**src/rtl/instr_sequencer.sv**
```systemverilog
// Multi-cycle instruction sequencer: FETCH/DECODE/EXEC/WB walk, PC and
// instruction-memory handshake, instruction latch, register-file write strobe,
// HALT on decoder request and FAULT on fetch timeout.
// Optional build macro: SEQ_STEP_EN adds the step port and a STEP_WAIT state
// so that each instruction after the first needs a step pulse.
`ifndef InstrWidth
`define InstrWidth 16
`endif

module instr_sequencer #(
  parameter int unsigned PC_WIDTH  = 10,
  parameter int unsigned RESET_PC  = 0,
  parameter int unsigned FETCH_TMO = 255
) (
  input  logic                   clk,
  input  logic                   rst_n,
  input  logic                   run,
  output logic                   imem_req,
  output logic [PC_WIDTH-1:0]    imem_addr,
  input  logic                   imem_ack,
  input  logic [`InstrWidth-1:0] imem_rdata,
  output logic [`InstrWidth-1:0] instr,
  input  logic                   dec_halted,
  input  logic                   dec_reg_write_en,
  output logic                   reg_we,
  output logic [PC_WIDTH-1:0]    pc,
  output logic                   busy,
  output logic                   halted,
  output logic                   fault
`ifdef SEQ_STEP_EN
  ,
  input  logic                   step
`endif
);

  localparam int unsigned TMO_W = (FETCH_TMO < 2) ? 1 : $clog2(FETCH_TMO + 1);
  // Counter value on the last tolerated no-ack cycle; the timeout fires when a
  // further no-ack cycle would make the count reach FETCH_TMO.
  localparam logic [TMO_W-1:0] TMO_LAST = TMO_W'((FETCH_TMO == 0) ? 0 : FETCH_TMO - 1);

  typedef enum logic [2:0] {
    S_IDLE,
    S_FETCH,
    S_DECODE,
    S_EXEC,
    S_WB,
    S_HALT,
    S_FAULT
`ifdef SEQ_STEP_EN
    ,
    S_STEP_WAIT
`endif
  } state_t;

  state_t           state, state_nx;
  logic [TMO_W-1:0] tmo_cnt;
  logic             tmo_hit;

  assign tmo_hit = (FETCH_TMO != 0) && (tmo_cnt == TMO_LAST);

  // State register
  always_ff @(posedge clk or negedge rst_n) begin
    if (!rst_n) state <= S_IDLE;
    else        state <= state_nx;
  end

  // Next-state and state-decoded outputs
  always_comb begin
    state_nx = state;
    imem_req = 1'b0;
    reg_we   = 1'b0;
    busy     = 1'b1;
    halted   = 1'b0;
    fault    = 1'b0;
    case (state)
      S_IDLE: begin
        busy = 1'b0;
        if (run) state_nx = S_FETCH;
      end
      S_FETCH: begin
        imem_req = 1'b1;
        if (imem_ack)     state_nx = S_DECODE;
        else if (tmo_hit) state_nx = S_FAULT;
      end
      S_DECODE: begin
        if (dec_halted) state_nx = S_HALT;
        else            state_nx = S_EXEC;
      end
      S_EXEC: state_nx = S_WB;
      S_WB: begin
        reg_we = dec_reg_write_en;
`ifdef SEQ_STEP_EN
        state_nx = run ? S_STEP_WAIT : S_IDLE;
`else
        state_nx = run ? S_FETCH : S_IDLE;
`endif
      end
`ifdef SEQ_STEP_EN
      S_STEP_WAIT: begin
        if (!run)      state_nx = S_IDLE;
        else if (step) state_nx = S_FETCH;
      end
`endif
      S_HALT: begin
        busy   = 1'b0;
        halted = 1'b1;
      end
      S_FAULT: begin
        busy  = 1'b0;
        fault = 1'b1;
      end
      default: begin
        busy     = 1'b0;
        state_nx = S_IDLE;
      end
    endcase
  end

  assign imem_addr = pc;

  // PC advance in WB, instruction latch on accepted fetch, fetch timeout count
  always_ff @(posedge clk or negedge rst_n) begin
    if (!rst_n) begin
      pc      <= PC_WIDTH'(RESET_PC);
      instr   <= '0;
      tmo_cnt <= '0;
    end else begin
      if (state == S_FETCH && imem_ack) instr <= imem_rdata;
      if (state == S_WB) pc <= pc + PC_WIDTH'(1);
      if (state == S_FETCH && !imem_ack && !tmo_hit && FETCH_TMO != 0)
        tmo_cnt <= tmo_cnt + TMO_W'(1);
      else
        tmo_cnt <= '0;
    end
  end

endmodule

```
**config.mk**
```make
export PLATFORM = ihp-sg13g2
export DESIGN_NAME = instr_sequencer
export DESIGN_NICKNAME = d
export VERILOG_FILES = /design/src/rtl/instr_sequencer.sv
export SDC_FILE = /design/constraint.sdc
export NUM_CORES = 1
export LEC_CHECK = 0
export BUFFER_PORTS_ARGS = -buffer_cell sg13g2_buf_2
export CORE_UTILIZATION = 52
export CTS_BUF_LIST = sg13g2_buf_8
export DETAILED_ROUTE_END_ITERATION = 12
export PLACE_DENSITY_LB_ADDON = 0.12
export SLEW_MARGIN = 40
export SYNTH_ARGS = -nofsm -noshare
export SYNTH_HDL_FRONTEND = slang
export SYNTH_SLANG_ARGS = --single-unit
```
**constraint.sdc**
```tcl
create_clock -name clk -period 1.3 [get_ports clk]
set_input_delay 0.13 -clock clk [delete_from_list [all_inputs] [get_ports clk]]
set_output_delay 0.13 -clock clk [all_outputs]
set_load 0.02 [all_outputs]
```
==> results.cfg, run 1 <==
[setup_path]
end_kind = flop
crit_required_ps = 1340
worstSetupStartpointType = flop
crit_arrival_ps = 1200
slowest_delay_ps = 260
crit_chain = nand2b_2 > nor3_2 > buf_1 > mux2_2
crit_fanout = 8
slowest_stage = nor3_2
worst-setup-path-type = reg2reg

[pwr]
switching_share_pct = 26.3
switching_power_mw = 1.15
clock_power_share_pct = 18.6
power_frac_comb_pct = 29.7
total_power_mw = 4.37
intPower_mw = 3.22
seqPwrFrac_pct = 51.8
p_leak_nw = 149
ir_drop_mv = 9.86
power_density_mw_per_mm2 = 1130

[finish]
final_net_count = 242
area_delta_synth_final_pct = 24.0
final_common_cell = buf_2
fin_cells = 221
drive_above_1_share_pct = 38.5
final_cell_mix = buf_2 (62), dfrbpq_1 (37), nand2_1 (11)
antenna_cells = 0

[logic_synthesis]
syn_avg_cell_area_um2 = 20.5
syn_area_mm2 = 0.00312
netlist_instances = 152
synth-seq-area-share_pct = 58.1
synth.net_count = 174
synthDistinctLibCells = 30
synth-seq-cells = 37
yosys_warnings = 1

[place]
portBuffers = 62
place_inst = 209
dpl_worst_slack_ps = 138
place.gp.congestion = 0.524
dp_hpwl_um = 4540

[sta]
drv_fanout = 0
setup_viol = 0
hold_viol = 0
period_share_pct = 88.8
rsz0062_at_grt = no
fin_crit_ps = 1150
worst_pin_slew_ps = 293
report.final.slew_viol_count = 0
fin_skew_ps = 3.65
fin_tns_setup_ps = 0
max_freq_mhz = 867
relSlewSlack_pct = 88.3
fin_ws_ps = 146

[clocking]
clk-insertion-delay-late_ps = 160
cts_tree = done
cts_buffer_depth = 2
clkTransAtPathRegs_ps = 30
postCtsSetupRepairBufs = 0
numCtsBuffers = 9
cts_root_buf = buf_8
holdBufCountCts = 0
ctsResizeCount = 0
cts_sinks = 37
h-tree-depth = 3

[job]
maxCapViolCount = 0

[global_routing]
antenna_found_initial = 0
grt_max_degree = 9
gr-usage-all-layers_pct = 6.45
grt_overflow = 0
first_global_vias = 1379
grt_pass1_wl_um = 8810

[routing]
drt_iter0_drc = 55
drt_pass1_iterations = 4
ant_nets = 0
avgViaCountPerCell = 5.91
vias = 1306
wirelength_um = 5680
drc = 0
route.metal4.wl_um = 84
wl_metal2_um = 2970
wl_metal3_um = 2630
wire_per_inst_um = 25.7

[floorplanning]
die_height_um = 112
tap_cells = 0
die_x_um = 112
io_pins = 63
dieArea_mm2 = 0.0126
core_mm2 = 0.00581
row_count = 20
start_util_pct = 53.7

[worst_hold_path]
worstHoldPathType = in2reg

[run_status]
status = finished, final reports clean
==> power by group through the flow <==
stage / sequential [mW] / clock (mW) / combinational (mW)
2_1_floorplan: 2.39 / 0 / 0.708
3_3_place_gp: 2.26 / 0 / 1.29
3_5_place_dp: 2.28 / 0 / 1.31
4_1_cts: 2.27 / 0.824 / 1.32
5_1_grt: 2.31 / 0.871 / 1.40
6_report: 2.26 / 0.811 / 1.30
==> stage by stage <==
stage	utilization [%]	instance area, µm²	hold slack (ps)
after floorplan	-	3120	227
after global placement	62.7	3640	282
after detailed placement	62.7	3640	296
after CTS	66.6	3870	148
after global routing	66.6	3870	149
final	66.6	3870	154
==> worst max-delay path, delay by kind of cell, from the launching register on <==
| family | cells | cell delay, ps |
|---|---|---|
| multiplexers | 1 | 200 |
| flip-flops | 1 | 220 |
| buffers and inverters | 1 | 180 |
| AND/OR/NAND/NOR | 2 | 430 |
==> area by class of cell <==
| class | count | area, µm² |
|---|---|---|
| fill | 274 | 1940 |
| sequential | 37 | 1810 |
| multi-input combinational | 95 | 1140 |
| timing repair buffer | 72 | 651 |
| clock buffer | 9 | 212 |
| inverter | 5 | 29.0 |
| clock inverter | 3 | 16.3 |
==> metal layers <==
metal | GRT usage (%) | part of all wire (%)
Metal5 | 0 | 0
Metal4 | 0.192 | 1.5
Metal3 | 10.7 | 46
Metal2 | 15.4 | 52
==> state kept, by name, summed over array words and instances, names as in the netlist <==
| name | flops |
|---|---|
| imem_addr | 10 |
| instr | 16 |
| state | 3 |
| tmo_cnt | 8 |
==> Yosys cell counts <==
cell type	number	area share [%]
nor2b_1	2	0.58
buf_8	1	0.76
or2_1	1	0.29
and3_1	6	2.4
nand2b_2	1	0.47
nand2_1	11	2.6
nor4_2	1	0.70
o21ai_1	6	1.7
buf_1	13	3.0
nor2_1	9	2.1
a21oi_1	3	0.87
inv_2	1	0.23
nand3b_1	2	0.81
nor3_1	6	1.7
nand2b_1	1	0.29
or2_2	1	0.35
inv_1	4	0.70
nand4_1	4	1.4
a21o_1	2	0.81
xnor2_1	7	3.3
mux2_2	7	4.5
and4_1	1	0.47
or3_2	1	0.47
and2_1	3	0.87
mux2_1	10	5.8
xor2_1	6	2.8
dfrbpq_1	37	58
buf_4	1	0.47
nand3_1	3	0.87
nor3_2	1	0.52
==> cells by family after synthesis <==
logic type	share of synthesized area (%)
compound gates	3.43
mux	10.3
buf+inv	5.18
simple gates	16.9
xor+xnor	6.05
flops	58.1
==> path summary, 6_finish.rpt <==
path                               start      endpoint  slack [ps]  depth (start not counted)
max                             state[1]      instr[0]         150                          4
min                        imem_rdata[7]      instr[7]         150                          2
max reg2reg                     state[1]      instr[0]         150                          4
min reg2reg                 imem_addr[9]  imem_addr[9]         300                          1
max in group asynchronous          rst_n     instr[12]         800                          2
min in group asynchronous          rst_n      state[1]         200                          1
No activity file was read; power rests on OpenSTA's default activity.
==> run 2: changes to the inputs <==
RECOVER_POWER = 100   (was not set)
==> run 2 against run 1 <==
Against the previous run:
- clock skew about the same
- register-to-register slack barely moved
- wire length down 1.3%
- clock power barely moved
- total power is 2.5% lower
- setup slack got worse by 8.8 ps
- die area is the same
- cell area is 2.3% lower
==> results.cfg, run 2 (synthesis gave the netlist of run 1 again) <==
[finish]
area_delta_synth_final_pct = 21.1
fin_cells = 221
final_cell_mix = buf_1 (49), dfrbpq_1 (37), buf_2 (23)
final_common_cell = buf_1
regArea_mm2 = 0.00181
largest_register_ffs = 16
num-fill-cells = 296
final_net_count = 242
multi_input_area_mm2 = 0.00114
drive_above_1_share_pct = 19.9
largest_register = instr
antenna_cells = 0

[sta]
fin_tns_setup_ps = 0
hold_viol = 0
setup_viol = 0
worst_pin_slew_ps = 270
max_freq_mhz = 860
drv_fanout = 0
report.final.slew_viol_count = 0
period_share_pct = 89.4
fin_crit_ps = 1160
rsz0062_at_grt = no
fin_skew_ps = 3.24
relSlewSlack_pct = 89.2

[clocking]
numCtsBuffers = 9
cts_root_buf = buf_8
ctsResizeCount = 0
clkTransAtPathRegs_ps = 30
h-tree-depth = 3
cts_tree = done
cts_sinks = 37
postCtsSetupRepairBufs = 0
cts_buffer_depth = 2
holdBufCountCts = 0
clk-insertion-delay-late_ps = 160

[global_routing]
gr-usage-all-layers_pct = 6.45
antenna_found_initial = 0
grt_max_degree = 9
first_global_vias = 1379
grt_overflow = 0
grt_pass1_wl_um = 8810

[place]
dp_hpwl_um = 4540
place_inst = 209
portBuffers = 62
place.gp.congestion = 0.524

[setup_path]
cp-endpoint = instr[5]
crit_chain = nand2b_2 > nor3_2 > buf_2 > mux2_2
crit_required_ps = 1350
crit_arrival_ps = 1210
crit_fanout = 8
worstSetupStartpointType = flop
slowest_delay_ps = 240
reg2reg_from = state[1]
crit_start = state[1]
end_kind = flop
rrSetupSlack_ps = 140
r2r_cells = 4
worst-setup-path-type = reg2reg
slowest_stage = nor3_2
r2r-end = instr[5]

[floorplanning]
row_count = 20
die_x_um = 112
die_height_um = 112
start_util_pct = 53.7
dieArea_mm2 = 0.0126
core_mm2 = 0.00581
tap_cells = 0
io_pins = 63

[routing]
avgViaCountPerCell = 5.96
ant_nets = 0
wire_per_inst_um = 25.4
wirelength_um = 5610
drc = 0
drt_pass1_iterations = 4
drt_iter0_drc = 52
vias = 1318

[run_status]
status = finished, final reports clean

[job]
maxCapViolCount = 0

[pwr]
p_leak_nw = 149
ir_drop_mv = 10.9
power_density_mw_per_mm2 = 1130

[worst_hold_path]
worstHoldPathType = in2reg
[run 2: changes by cell type in the layout (fill, tap and decap cells not counted)]
cell | previous run | this run
buf_1 | 9 | 49
buf_2 | 62 | 23
inv_1 | 7 | 8
inv_2 | 1 | 0
buf_8 | 10 | 9
[run 2: worst min-delay path by stage]
stage,start,to,slack (ps),cells past startpoint
after CTS,imem_rdata[7],instr[7],150,2
after global routing,imem_rdata[8],instr[8],150,2
after detailed placement,imem_addr[9],imem_addr[9],300,1
after global placement,imem_addr[9],imem_addr[9],280,1
after floorplan,rst_n,imem_addr[0],230,0
final,imem_rdata[7],instr[7],160,2
[run 2: area by class of cell]
cell class	count	share of cell area, %
timing repair buffer	72	14.9
inverter	5	0.720
clock buffer	9	5.62
clock inverter	3	0.432
multi-input combinational	95	30.3
sequential	37	48.0
[run 2: worst max-delay path, delay by kind of cell, from the launching register on]
kind	cells	cell delay, ps
buf+inv	1	220
mux	1	200
flops	1	220
simple gates	2	410
[run 2: stage by stage]
step / setup WS [ps] / hold slack, ps / power [mW] / util (%) / instance area [µm²]
global placement: 199 / 282 / 3.55 / 62.7 / 3640
floorplan: 252 / 227 / 3.10 / - / 3120
global route: 36.9 / 149 / 4.47 / 65.1 / 3780
CTS: 130 / 148 / 4.41 / 66.6 / 3870
detailed placement: 138 / 296 / 3.59 / 62.7 / 3640
finish: 137 / 155 / 4.26 / 65.1 / 3780
[run 2: metal layers]
layer / part of all wire [%] / wire length (µm) / track usage [%]
Metal2: 51 / 2860 / 15.4
Metal3: 46 / 2600 / 10.7
Metal4: 2.7 / 152 / 0.192
Metal5: 0 / 0 / 0
[run 2: report_power, final]
part	switching, mW	internal (mW)
clock	0.296	0.514
sequential	0.189	2.07
combinational	0.658	0.538
